## src/rtl/mult_accum_stage_if.sv

```systemverilog
// Handshake bundle for the accumulate stage: product beat stream in, frame result out.
// The stage connects through the slave modport and its driver through the master modport.
interface mult_accum_stage_if #(
  parameter int PROD_W = 8,
  parameter int ACC_W  = 16,
  parameter int CNT_W  = 8
);
  logic              in_valid;
  logic              in_ready;
  logic [PROD_W-1:0] in_product;
  logic              in_last;
  logic              out_valid;
  logic              out_ready;
  logic [ACC_W-1:0]  out_sum;
  logic [CNT_W-1:0]  out_count;
  logic              out_overflow;

  modport slave (
    input  in_valid, in_product, in_last, out_ready,
    output in_ready, out_valid, out_sum, out_count, out_overflow
  );

  modport master (
    output in_valid, in_product, in_last, out_ready,
    input  in_ready, out_valid, out_sum, out_count, out_overflow
  );
endinterface

```

## src/rtl/mult_accum_stage.sv

```systemverilog
// Accumulates a frame of signed products into a sign-extended running sum and
// presents sum, beat count and sticky overflow on a valid/ready result port.
module mult_accum_stage #(
  parameter int PROD_W = 8,
  parameter int ACC_W  = 16,
  parameter int CNT_W  = 8
) (
  input  logic                clk,
  input  logic                rst_n,
  input  logic                clear,
  mult_accum_stage_if.slave   bus
);

  typedef enum logic {ST_ACC, ST_DONE} state_t;

  state_t            state, state_next;
  logic [ACC_W-1:0]  acc_q, sum_q;
  logic [CNT_W-1:0]  cnt_q, count_q;
  logic              ovf_q, overflow_q;

  logic              accept;
  logic [ACC_W-1:0]  prod_ext;
  logic [ACC_W-1:0]  acc_next;
  logic [CNT_W-1:0]  cnt_next;
  logic              ovf_next;

  assign accept   = bus.in_valid && (state == ST_ACC);
  assign prod_ext = {{(ACC_W-PROD_W){bus.in_product[PROD_W-1]}}, bus.in_product};
  assign acc_next = acc_q + prod_ext;
  assign cnt_next = (cnt_q == {CNT_W{1'b1}}) ? cnt_q : cnt_q + 1'b1;
  // Signed overflow: addends agree in sign but the wrapped result does not.
  assign ovf_next = ovf_q ||
                    ((acc_q[ACC_W-1] == prod_ext[ACC_W-1]) &&
                     (acc_next[ACC_W-1] != acc_q[ACC_W-1]));

  // NOTE: state and datapath registers use non-blocking assignments so every
  // flop samples the values from before this edge.
  always_ff @(posedge clk or negedge rst_n) begin
    if (!rst_n) state <= ST_ACC;
    else        state <= state_next;
  end

  // NOTE: every output of this block gets a default first, so no path leaves
  // a signal unassigned and no latch is inferred.
  always_comb begin
    state_next    = state;
    bus.in_ready  = (state == ST_ACC);
    bus.out_valid = (state == ST_DONE);
    if (clear) begin
      state_next = ST_ACC;
    end else begin
      case (state)
        ST_ACC:  if (accept && bus.in_last) state_next = ST_DONE;
        ST_DONE: if (bus.out_ready)         state_next = ST_ACC;
        default: state_next = ST_ACC;
      endcase
    end
  end

  always_ff @(posedge clk or negedge rst_n) begin
    if (!rst_n) begin
      acc_q      <= '0;
      cnt_q      <= '0;
      ovf_q      <= 1'b0;
      sum_q      <= '0;
      count_q    <= '0;
      overflow_q <= 1'b0;
    end else if (clear) begin
      acc_q      <= '0;
      cnt_q      <= '0;
      ovf_q      <= 1'b0;
      sum_q      <= '0;
      count_q    <= '0;
      overflow_q <= 1'b0;
    end else if (accept) begin
      if (bus.in_last) begin
        // Result registers capture the post-update frame totals; the running
        // state restarts from zero for the next frame.
        sum_q      <= acc_next;
        count_q    <= cnt_next;
        overflow_q <= ovf_next;
        acc_q      <= '0;
        cnt_q      <= '0;
        ovf_q      <= 1'b0;
      end else begin
        acc_q      <= acc_next;
        cnt_q      <= cnt_next;
        ovf_q      <= ovf_next;
      end
    end
  end

  assign bus.out_sum      = sum_q;
  assign bus.out_count    = count_q;
  assign bus.out_overflow = overflow_q;

endmodule

```

## src/flat_wrapper.sv

```systemverilog
// flat-port wrapper written by rule: the top's interface ports become plain ports
module mult_accum_stage_flat 
#(
  parameter int PROD_W = 8,
  parameter int ACC_W  = 16,
  parameter int CNT_W  = 8
)
  (clk, rst_n, clear, bus_in_valid, bus_in_product, bus_in_last, bus_out_ready, bus_in_ready, bus_out_valid, bus_out_sum, bus_out_count, bus_out_overflow);
  mult_accum_stage_if #(.PROD_W(PROD_W), .ACC_W(ACC_W), .CNT_W(CNT_W)) bus_i ();
  input  logic clk;
  input  logic rst_n;
  input  logic clear;
  input wire logic [$bits(bus_i.in_valid)-1:0] bus_in_valid;
  input wire logic [$bits(bus_i.in_product)-1:0] bus_in_product;
  input wire logic [$bits(bus_i.in_last)-1:0] bus_in_last;
  input wire logic [$bits(bus_i.out_ready)-1:0] bus_out_ready;
  output wire logic [$bits(bus_i.in_ready)-1:0] bus_in_ready;
  output wire logic [$bits(bus_i.out_valid)-1:0] bus_out_valid;
  output wire logic [$bits(bus_i.out_sum)-1:0] bus_out_sum;
  output wire logic [$bits(bus_i.out_count)-1:0] bus_out_count;
  output wire logic [$bits(bus_i.out_overflow)-1:0] bus_out_overflow;
  assign bus_i.in_valid = bus_in_valid;
  assign bus_i.in_product = bus_in_product;
  assign bus_i.in_last = bus_in_last;
  assign bus_i.out_ready = bus_out_ready;
  assign bus_in_ready = bus_i.in_ready;
  assign bus_out_valid = bus_i.out_valid;
  assign bus_out_sum = bus_i.out_sum;
  assign bus_out_count = bus_i.out_count;
  assign bus_out_overflow = bus_i.out_overflow;
  mult_accum_stage #(.PROD_W(PROD_W), .ACC_W(ACC_W), .CNT_W(CNT_W)) u_core (.clk(clk), .rst_n(rst_n), .clear(clear), .bus(bus_i));
endmodule
```

## config.mk

```make
export PLATFORM = asap7
export DESIGN_NAME = mult_accum_stage_flat
export DESIGN_NICKNAME = d
export VERILOG_FILES = /design/src/rtl/mult_accum_stage_if.sv /design/src/rtl/mult_accum_stage.sv /design/src/flat_wrapper.sv
export SDC_FILE = /design/constraint.sdc
export NUM_CORES = 1
export LEC_CHECK = 0
export ABC_AREA = 1
export BUFFER_PORTS_ARGS = -buffer_cell BUFx3_ASAP7_75t_R
export CAP_MARGIN = 20
export CORE_MARGIN = 1
export CORE_UTILIZATION = 42
export CORNER = WC
export DETAILED_ROUTE_END_ITERATION = 16
export GPL_ROUTABILITY_DRIVEN = 1
export SYNTH_ARGS = -nofsm -noshare
export SYNTH_HDL_FRONTEND = slang
export SYNTH_SLANG_ARGS = --single-unit
```

## constraint.sdc

```tcl
# times in ps, capacitances in fF
create_clock -name clk -period 1320 [get_ports clk]
set_input_delay 66 -clock clk [delete_from_list [all_inputs] [get_ports clk]]
set_output_delay 66 -clock clk [all_outputs]
set_load 2 [all_outputs]
```

# Word level (Yosys, flattened, before mapping)
# Index checks and enable logic that the tools add are counted.
[totals]
regBits = 51
input_bits = 14
output_inout_bits = 27
wordCells = 43
[classes]
add_sub_neg = 2
n_eq_ne = 3
mux = 23
n_bitwise = 1
reduce_logical = 7
[ops]
columns = ["op", "count"]
rows = [
  ["$mux W16", 6],
  ["$mux W8", 7],
  ["$add A16 B16 Y16", 1],
  ["$mux W1", 9],
  ["$add A8 B1 Y8 const B", 1],
  ["$eq A8 B8 Y1 const B", 1],
  ["$reduce_bool A2 Y1", 2],
  ["$logic_and A1 B1 Y1", 3],
  ["$pmux W1 S2", 1],
  ["$reduce_and A2 Y1", 1],
  ["$eq A1 B1 Y1", 1],
  ["$logic_or A1 B1 Y1", 1],
  ["$ne A1 B1 Y1", 1],
  ["$not A1 Y1", 1],
]

# Longest topological paths before layout
# Gate-level depths: netlist of run 1.
[depth]
word_depth = 7
depth_mapped = 11
mapped_depth_nobuf = 11

# Worst setup path before layout of run 1
# Ideal clock, no wire load.
[synth_timing]
path_type = "register -> register"
from = "reg u_core.acc_q[0]"
to = "reg u_core.acc_q[10]"
setup_time_ps = 39.0
arrival_ps = 403.3
required_ps = 1281.0
path_slack_ps = 877.8
stages_incl_launch_ff = 12
n_path_buf = 0
synth_period_minus_slack_ps = 442.2
path_cell_list = "DFFASRHQNx1 > INVx1 > NAND2x1 > INVx1 > FAx1 > INVx1 > NAND3x1 > AOI21x1 > OA21x2 > NOR2x1 > NAND2x1 > OAI21x1"
[synth_between]
elab_chain_cells = 4
[synth_lines]
columns = ["element", "line", "source"]
rows = [
  ["start: declaration", "mult_accum_stage.sv:17", "logic [ACC_W-1:0] acc_q, sum_q;"],
  ["start signal: assignment", "mult_accum_stage.sv:86", "acc_q <= acc_next;"],
  ["$add A16 B16 Y16", "mult_accum_stage.sv:29", "assign acc_next = acc_q + prod_ext;"],
  ["$mux W16", "mult_accum_stage.sv:76", "if (bus.in_last) begin"],
  ["$mux W16", "mult_accum_stage.sv:75", "end else if (accept) begin"],
  ["$mux W16", "mult_accum_stage.sv:68", "end else if (clear) begin"],
]
# Every way passes these cells. The select of a mux whose other input is x is not followed.
# A chain may end at the register's enable or synchronous reset.

# Final worst setup path of run 1
[layout_timing]
from = "reg u_core.state (netlist: u_core.bus.out_valid)"
to = "reg u_core.sum_q[12] (netlist: u_core.bus.out_sum[12])"
[layout_between]
elab_chain_cells = 4
[layout_lines]
columns = ["element", "line", "source"]
rows = [
  ["start: declaration", "mult_accum_stage.sv:16", "state_t state, state_next;"],
  ["start signal: assignment", "mult_accum_stage.sv:40", "else state <= state_next;"],
  ["$not A1 Y1", "mult_accum_stage.sv:27", "assign accept = bus.in_valid && (state == ST_ACC);"],
  ["$logic_and A1 B1 Y1", "mult_accum_stage.sv:27", ""],
  ["$reduce_bool A2 Y1 (no source line)", "--", ""],
  ["$reduce_and A2 Y1 (no source line)", "--", ""],
  ["end signal: assignment", "mult_accum_stage.sv:79", "sum_q <= acc_next;"],
  ["end: declaration", "mult_accum_stage.sv:17", ""],
]
# Every way passes these cells.

==> results.txt, run 1 <==
die footprint -> 163 sq um
# setup viols final -> 0
CTS tree -> done
Clock Latency Late Sink -> 86 ps
Post-Place Cells -> 519
Synth Register Bits -> 51
maximum vdd drop -> 0.579 mV
worst endpoint data arrival time -> 589 ps
I/O Pins -> 41
WHS Path Cells -> 3
Resized Gates After CTS -> 0
Iter 0 DRT Violations -> 22
crit end category -> flop
post-detail-place hpwl -> 728 um
Netlist cell types -> 39
First-pass DRT Iterations -> 3
Required @ worst endpoint -> 1372 ps
top_reg_cell synth -> DFFASRHQNx1
average vias per placed instance -> 6.12
area leader, netlist -> DFFASRHQNx1
Setup crit start -> u_core.bus.out_valid
max_cap viols -> 0
Initial Utilization -> 0.432
FF-to-FF setup slack -> 783 ps
fmax -> 1860 MHz
first-pass GRT wire length -> 1.53 mm
M3 wire len -> 467 um
Reg-to-Reg End -> u_core.bus.out_sum[12]
mapped cell area -> 48.6 sq um
synth warn -> 1
Finished Layout Cells -> 527
vias in the first global route -> 3,093
GRT overflow -> 0
Clk pin slew, worst setup/hold paths -> 45 ps
RSZ-0062 raised after global routing -> no
Post-CTS Setup Bufs -> 0
Syn Area/Cell -> 0.135 sq um
max-slew violations -> 0
Fillers -> 609
share of cells above drive strength 1 -> 0.212
M2 WL -> 406 um
Routed WL per cell -> 1.80 um
die height -> 12.8 um
Critical Path Fanout Max -> 25
DRC Markers -> 0
Post-synth ARST share -> 1.00
sequential share of the synthesized area -> 0.398
PwrDens -> 1440 nW/um^2
IO Port Bufs -> 40
Final Routed Wirelength -> 948 um
clk buf depth -> 2
Fin Setup TNS -> 0 ps
post-synth top area share -> 0.398
crit path capture -> u_core.bus.out_sum[12]
cell count of the worst reg-to-reg path -> 6
Fin. Hold Viols -> 0
crit path launch type -> flop
Root Driver -> BUFx4
Max-slew headroom -> 0.242
Num CTS Buffers -> 5
Area growth, synth to finish -> 15.9%
Worst-Margin Slew -> 242 ps
Overall Power -> 81.2 uW
clk sink count -> 51
nets -> 463
minimum clock period -> 537 ps
# H-tree levels -> 2
Hold Crit Class -> in -> reg
Die Wd -> 12.8 um
GRT Total Usage -> 0.0738
Final Skew -> 6.52 ps
Final GP Congestion -> 0.513
n_diodes -> 0
M4 wire length -> 53 um
Leakage -> 563 nW
Final ANT Viol Nets -> 0
r2r startpoint -> u_core.bus.out_valid
period utilization -> 0.407
Hold Buf Count CTS -> 0
row cnt -> 39
status -> finished clean
Synth Instances -> 360
Synth area leaders -> DFFASRHQNx1, OAI21x1, NAND2x1, INVx1, NOR2x1
largest net degree at the start of global routing -> 52
crit path kind -> reg -> reg
core footprint -> 113 sq um
via count -> 3,223
## cells by family after synthesis
| group | share of synthesized area |
|---|---|
| buffers and inverters | 0.0951 |
| adder cells (fa/ha/maj) | 0.00690 |
| XOR/XNOR | 0.0837 |
| flip-flops | 0.398 |
| AND/OR/NAND/NOR | 0.177 |
| AO/OA/AOI/OAI | 0.239 |
| other | 0.000900 |
## per-layer routing
layer	up-vias	share of wire	GRT usage
M1	1247	-	-
M2	1829	0.43	0.176
M3	123	0.49	0.150
M4	24	0.056	0.0189
M5	0	0.021	0.0145
M6	0	0	0
M7	-	0	0
## state kept, by name (all words and copies together), names as in the netlist
name                     count
u_core.acc_q                16
u_core.bus.out_count         8
u_core.bus.out_overflow      1
u_core.bus.out_sum          16
u_core.bus.out_valid         1
u_core.cnt_q                 8
u_core.ovf_q                 1
## metrics by stage
stage          hold WS [ps]  cell area (sq um)  setup WS [ps]  utilization
2_1_floorplan          37.8               50.8            878            -
3_3_place_gp           82.8               55.5            788        0.493
3_5_place_dp           82.8               55.5            776        0.493
4_1_cts                1.84               56.4            779        0.501
5_1_grt              0.0122               56.4            753        0.501
6_report               4.45               56.4            783        0.501
## where the power goes
part,total (mW),leakage (nW),internal [mW],switching [mW]
Sequential,0.0292,101,0.0273,0.00183
Clock,0.0201,14.7,0.00811,0.0119
Combinational,0.0319,447,0.0128,0.0187
## area by class of cell
| class | instances | area (sq um) | area share |
|---|---|---|---|
| Multi-Input combinational cell | 222 | 24.6 | 0.437 |
| Sequential cell | 51 | 19.3 | 0.343 |
| Inverter | 77 | 3.51 | 0.0624 |
| Timing Repair Buffer | 40 | 3.50 | 0.0621 |
| Tap cell | 78 | 2.27 | 0.0404 |
| Tie cell | 51 | 2.23 | 0.0396 |
| Clock buffer | 6 | 0.685 | 0.0122 |
| Clock inverter | 2 | 0.190 | 0.00336 |
## synth_stat cells, types with 2 or more instances
library cell and number:
AND3x1 3, BUFx3 2, XNOR2x1 2, INVx1 74
AO32x1 2, NAND2x1 40, OAI22x1 10, XOR2x1 2
XOR2x2 14, OA21x2 8, BUFx4f 2, OR3x1 4
OAI21x1 32, XNOR2x2 7, AO21x1 17, AOI21x1 23
NOR2x2 2, AO22x1 8, AND2x2 8, DFFASRHQNx1 51
NOR2x1 31
## how the worst min path moves through the flow
| stage | start | endpoint | slack, ps |
|---|---|---|---|
| 3_3_place_gp | u_core.bus.out_overflow | u_core.bus.out_overflow | 83 |
| 5_1_grt | bus_out_ready | u_core.bus.out_valid | 0.01 |
| 3_5_place_dp | u_core.bus.out_overflow | u_core.bus.out_overflow | 83 |
| 6_report | bus_out_ready | u_core.bus.out_valid | 4 |
| 2_1_floorplan | rst_n | u_core.acc_q[0] | 38 |
| 4_1_cts | bus_out_ready | u_core.bus.out_valid | 2 |
## layout by cell type (no fill, tap or decap), types with 10 or more instances in the layout
| cell | instances |
|---|---|
| AO21x1 | 17 |
| AOI21x1 | 23 |
| BUFx3 | 40 |
| DFFASRHQNx1 | 51 |
| INVx1 | 74 |
| NAND2x1 | 40 |
| NOR2x1 | 31 |
| OAI21x1 | 32 |
| OAI22x1 | 10 |
| TIEHIx1 | 51 |
| XOR2x2 | 14 |
## critical path, cell delays in order (launching register included)
cell and delay, ps:
DFFASRHQNx1 120, INVx1 29, OA21x2 94, NOR2x2 123, INVx3 84, NAND2x1 31, OAI21x1 17
Note: power is estimated with default switching activity, not from simulation.
==> run 2: changes to the inputs <==
--- a/config.mk
+++ b/config.mk
@@ -5,7 +5,7 @@
 export SDC_FILE = /design/constraint.sdc
 export NUM_CORES = 1
 export LEC_CHECK = 0
-export ABC_AREA = 1
+export ABC_AREA = 0
 export BUFFER_PORTS_ARGS = -buffer_cell BUFx3_ASAP7_75t_R
 export CAP_MARGIN = 20
 export CORE_MARGIN = 1
==> constraint.sdc (replaced) <==
# times in ps, capacitances in fF
create_clock -name clk -period 550 [get_ports clk]
set_input_delay 27.5 -clock clk [delete_from_list [all_inputs] [get_ports clk]]
set_output_delay 27.5 -clock clk [all_outputs]
set_load 2 [all_outputs]
==> run 2 against run 1 <==
  * The flow now finishes with violations (negative hold slack)
  * Clock skew increased by 0.17 ps
  * Setup slack lost 770 ps
  * First-iteration DRC count grew to 4.0 times the previous value
  * Clock power increased to 2.5 times the previous value
  * Sequential power grew to 2.6 times the previous value
  * Via count up 6.7%
  * Critical path depth up 4
  * Fmax increased by 0.51%
  * Synthesized area fell by 0.18%
  * Wire length rose by 1.3%
  * Final area rose by 2.8%
  * Largest cell class unchanged
  * Highest routed layer unchanged
==> results.txt, run 2 <==
status -> finished, violations left
failing checks -> negative hold slack
top_reg_cell synth -> DFFASRHQNx1
Clk pin slew, worst setup/hold paths -> 45 ps
crit path kind -> reg -> reg
GRT Total Usage -> 0.0733
Routed WL per cell -> 1.84 um
mapped cell area -> 48.5 sq um
largest net degree at the start of global routing -> 52
Buffers & Inverters on Critical Path -> 1
Post-synth ARST share -> 1.00
Num CTS Buffers -> 5
maximum vdd drop -> 2.12 mV
synth warn -> 1
clk buf depth -> 2
GRT overflow -> 0
clk sink count -> 51
sequential share of the synthesized area -> 0.398
max_cap viols -> 0
Die Wd -> 12.8 um
first-pass GRT wire length -> 1.55 mm
Area growth, synth to finish -> 19.3%
worst endpoint data arrival time -> 595 ps
I/O Pins -> 41
Critical Path Fanout Max -> 5
Post-Place Cells -> 506
Syn Area/Cell -> 0.144 sq um
Synth top cells by count -> DFFASRHQNx1, INVx1, AO21x1, OAI21x1, OR3x1
n_diodes -> 0
Final GP Congestion -> 0.525
Synth Register Bits -> 51
Slowest-stage cell, CP -> DFFASRHQNx1
Fillers -> 639
Max-slew headroom -> 0.233
Final Routed Wirelength -> 960 um
# setup viols final -> 0
fmax -> 1870 MHz
Fin. Hold Viols -> 6
Worst-Margin Slew -> 245 ps
Max stage delay on crit path -> 101 ps
period utilization -> 0.971
max-slew violations -> 0
minimum clock period -> 534 ps
# H-tree levels -> 2
Leakage -> 589 nW
most common cell in the netlist -> DFFASRHQNx1
Hold Crit Class -> in -> async
area leader, netlist -> DFFASRHQNx1
Synth Instances -> 337
die footprint -> 163 sq um
Final Skew -> 6.70 ps
Synth area leaders -> DFFASRHQNx1, XNOR2x2, OAI22x1, OAI21x1, INVx1
Clock Latency Late Sink -> 86 ps
worst-path cell chain -> INVx1, AND2x2, FAx1, MAJx2, MAJx2, OA21x2, OAI21x1, XNOR2x2, XNOR2x2, AO31x2
nets -> 459
Required @ worst endpoint -> 610 ps
cell count of the worst reg-to-reg path -> 10
RSZ-0062 raised after global routing -> no
post-detail-place hpwl -> 720 um
Iter 0 DRT Violations -> 89
IO Port Bufs -> 40
Initial Utilization -> 0.431
Reg-to-Reg End -> u_core.bus.out_sum[10]
die height -> 12.8 um
Netlist cell types -> 47
Fin Hold WS -> -3.07 ps
Root Driver -> BUFx4
crit path launch type -> flop
row cnt -> 39
via count -> 3,440
Top delay family on crit path -> adder cells
average vias per placed instance -> 6.58
r2r startpoint -> u_core.acc_q[0]
Finished Layout Cells -> 523
Fin Setup TNS -> 0 ps
share of cells above drive strength 1 -> 0.324
Final ANT Viol Nets -> 0
crit end category -> flop
most frequent cells in the layout -> DFFASRHQNx1, TIEHIx1, INVx1
DRC Markers -> 0
PwrDens -> 3820 nW/um^2
First-pass DRT Iterations -> 3
post-synth top area share -> 0.398
CTS tree -> done
core footprint -> 113 sq um
FF-to-FF setup slack -> 16 ps
vias in the first global route -> 3,164
==> run 2: worst max-delay path by stage <==
| stage | start | end | slack [ps] | depth (start not counted) |
|---|---|---|---|---|
| 2_1_floorplan | u_core.acc_q[0] | u_core.bus.out_sum[10] | 4 | 10 |
| 3_3_place_gp | u_core.acc_q[0] | u_core.bus.out_sum[10] | 20 | 10 |
| 3_5_place_dp | u_core.acc_q[0] | u_core.bus.out_sum[10] | 13 | 10 |
| 4_1_cts | u_core.acc_q[0] | u_core.bus.out_sum[10] | 4 | 10 |
| 5_1_grt | u_core.acc_q[1] | u_core.bus.out_sum[8] | 0.4 | 10 |
| 6_report | u_core.acc_q[0] | u_core.bus.out_sum[10] | 16 | 10 |
==> run 2: report_power, final <==
group / switching (mW) / total (mW) / leakage (nW) / internal [mW]
Combinational: 0.0480 / 0.0936 / 471 / 0.0451
Sequential: 0.00655 / 0.0768 / 101 / 0.0701
Clock: 0.0278 / 0.0510 / 16.3 / 0.0232
Total: 0.0823 / 0.221 / 589 / 0.138
==> run 2: worst register-to-register path, stage by stage, from the launching register on <==
cell and delay [ps]:
DFFASRHQNx1 101, INVx1 24, AND2x2 35, FAx1 34, MAJx2 53, MAJx2 44, OA21x2 46, OAI21x1 30
XNOR2x2 66, XNOR2x2 47, AO31x2 30
==> run 2: cell families after synthesis <==
kind of cell | synth area share
AO/OA/AOI/OAI | 0.258
XOR/XNOR | 0.0835
adder cells (fa/ha/maj) | 0.00961
buffers and inverters | 0.0778
flip-flops | 0.398
other | 0.000901
AND/OR/NAND/NOR | 0.172
==> run 2: what timing repair did <==
item / 4_1_cts / 5_1_grt
hold buffers: 7 / 0
endpoints found under the hold margin: 63 / 0
gates resized for setup: 0 / 0
setup buffers: 0 / 2
setup endpoints to repair: 0 / 2
==> run 2: metal layers <==
metal	vias to the layer above	wire length (um)	GRT usage
M3	145	470	0.144
M6	0	0	0
M7	-	0	0
M5	0	27	0.0201
M1	1307	-	-
M2	1960	401	0.180
M4	28	60	0.0163
==> run 2: metrics by stage <==
| step | instance area (sq um) | hold WS, ps | power (mW) | setup WS (ps) | util |
|---|---|---|---|---|---|
| final | 57.9 | -3.07 | 0.221 | 15.7 | 0.514 |
| after detailed placement | 56.3 | 61.9 | 0.172 | 13.2 | 0.500 |
| after floorplan | 50.7 | -0.748 | 0.150 | 3.88 | - |
| after global placement | 56.3 | 60.5 | 0.171 | 20.5 | 0.500 |
| after global routing | 57.9 | 3.90 | 0.231 | 0.440 | 0.514 |
| after CTS | 57.8 | 3.15 | 0.223 | 4.15 | 0.513 |
==> run 2: cell type report <==
type	instances	area (sq um)	share of cell area
Tap cell	78	2.27	0.0393
Inverter	50	2.19	0.0378
Sequential cell	51	19.3	0.334
Clock inverter	1	0.0875	0.00151
Timing Repair Buffer	68	5.54	0.0957
Multi-Input combinational cell	217	25.4	0.439
Tie cell	51	2.23	0.0385
Clock buffer	7	0.860	0.0149
==> run 3: changes to the inputs <==
--- a/config.mk
+++ b/config.mk
@@ -13,6 +13,7 @@
 export CORNER = WC
 export DETAILED_ROUTE_END_ITERATION = 16
 export GPL_ROUTABILITY_DRIVEN = 1
+export RECOVER_POWER = 100
 export SYNTH_ARGS = -nofsm -noshare
 export SYNTH_HDL_FRONTEND = slang
 export SYNTH_SLANG_ARGS = --single-unit
==> run 3 against run 2 <==
  * The run ends with max-slew violations unresolved
  * Final area shrank 1.2%
  * Critical path type unchanged
  * Core utilization is 0.62 points lower
  * Critical endpoint unchanged
  * Via count is 0.84% higher
  * Largest power group unchanged
  * Clock power barely moved
  * Sequential share of layout area is 0.41 points higher
==> results.txt, run 3 (synthesis gave the netlist of run 2 again) <==
maximum vdd drop -> 2.11 mV
largest net degree at the start of global routing -> 52
Resized Gates After CTS -> 0
die footprint -> 163 sq um
worst endpoint data arrival time -> 595 ps
crit end category -> flop
Die Wd -> 12.8 um
Post-Place Cells -> 506
Required @ worst endpoint -> 611 ps
share of cells above drive strength 1 -> 0.319
crit path launch type -> flop
Finished Layout Cells -> 523
Clock Latency Late Sink -> 86 ps
Final GP Congestion -> 0.525
failing checks -> max-slew violations
Leakage -> 562 nW
row cnt -> 39
max-slew violations -> 52
Final Routed Wirelength -> 964 um
crit path kind -> reg -> reg
core footprint -> 113 sq um
Area growth, synth to finish -> 17.9%
DRC Markers -> 0
Slowest-stage cell, CP -> DFFASRHQNx1
Critical Path Fanout Max -> 5
period utilization -> 0.971
Final ANT Viol Nets -> 0
Final Skew -> 6.84 ps
GRT Total Usage -> 0.0733
IO Port Bufs -> 40
Root Driver -> BUFx4
vias in the first global route -> 3,164
Worst-Margin Slew -> 359 ps
post-detail-place hpwl -> 720 um
die height -> 12.8 um
First-pass DRT Iterations -> 4
Iter 0 DRT Violations -> 84
most common cell after layout, fill and taps aside -> BUFx2
clk sink count -> 51
final worst slack -> 15.8 ps
fmax -> 1870 MHz
RSZ-0062 raised after global routing -> no
Num CTS Buffers -> 5
# H-tree levels -> 2
max_cap viols -> 0
most frequent cells in the layout -> BUFx2, DFFASRHQNx1, TIEHIx1
status -> finished, violations left
Max stage delay on crit path -> 101 ps
PwrDens -> 3820 nW/um^2
Routed WL per cell -> 1.84 um
Max-slew headroom -> -0.123
I/O Pins -> 41
Initial Utilization -> 0.431
average vias per placed instance -> 6.63
Fin Setup TNS -> 0 ps
Clk pin slew, worst setup/hold paths -> 45 ps
worst-path cell chain -> INVx1, AND2x2, FAx1, MAJx2, MAJx2, OA21x2, OAI21x1, XNOR2x2, XNOR2x2, AO31x2
clk buf depth -> 2
via count -> 3,469
fin util -> 0.508
n_diodes -> 0
CTS tree -> done
Post-Place Worst Slack -> 13.2 ps
Fillers -> 657
Overall Power -> 218 uW
Fin. Hold Viols -> 0
# setup viols final -> 0
Hold Crit Class -> in -> reg
first-pass GRT wire length -> 1.55 mm
GRT overflow -> 0
minimum clock period -> 534 ps
nets -> 459
==> run 3: report_power, final <==
group | total (mW) | switching (mW) | internal, mW
clock network | 0.0510 | 0.0277 | 0.0232
logic | 0.0907 | 0.0476 | 0.0426
registers | 0.0768 | 0.00656 | 0.0701
==> run 3: area by class of cell <==
class,instances,area (sq um),share of cell area
Clock inverter,1,0.0875,0.00153
Sequential cell,51,19.3,0.338
Timing Repair Buffer,68,5.13,0.0897
Tie cell,51,2.23,0.0390
Multi-Input combinational cell,217,25.1,0.439
Inverter,50,2.19,0.0382
Clock buffer,7,0.860,0.0150
Tap cell,78,2.27,0.0398
==> run 3: critical path: cells and delay by family (launching register included) <==
kind / cells / cell delay [ps]
AOI/OAI and AO/OA: 3 / 106
xor gates and xnor gates: 2 / 112
adders and majority gates: 3 / 130
buffers and inverters: 1 / 24
DFF: 1 / 101
and+or+nand+nor: 1 / 35
==> run 3: final timing paths <==
| kind | start | endpoint | slack, ps | cells past startpoint |
|---|---|---|---|---|
| worst max-delay path | u_core.acc_q[0] | u_core.bus.out_sum[10] | 16 | 10 |
| worst min-delay path | bus_in_product[1] | u_core.bus.out_sum[1] | 6 | 3 |
| worst max register to register | u_core.acc_q[0] | u_core.bus.out_sum[10] | 16 | 10 |
| worst min register to register | u_core.bus.out_sum[3] | u_core.bus.out_sum[3] | 80 | 1 |
| max in group asynchronous | rst_n | u_core.acc_q[12] | 434 | 2 |
| min in group asynchronous | rst_n | u_core.bus.out_sum[4] | 33 | 2 |
==> run 3: routing by layer <==
metal / vias up / global-route usage / wire (um)
M1: 1308 / - / -
M6: 0 / 0 / 0
M3: 133 / 0.144 / 477
M4: 27 / 0.0163 / 54
M2: 2001 / 0.180 / 407
M5: 0 / 0.0201 / 24
M7: - / 0 / 0
==> run 3: per-stage QoR <==
step           hold WS (ps)  instance area (sq um)
6_report               5.77                   57.2
5_1_grt                4.32                   57.2
4_1_cts                3.15                   57.8
3_5_place_dp           61.9                   56.3
3_3_place_gp           60.5                   56.3
2_1_floorplan        -0.748                   50.7
==> run 3: what timing repair did <==
item,CTS,global route
endpoints found under the hold margin,63,0
setup endpoints to repair,0,2
setup buffers,0,2
hold buffers,7,0
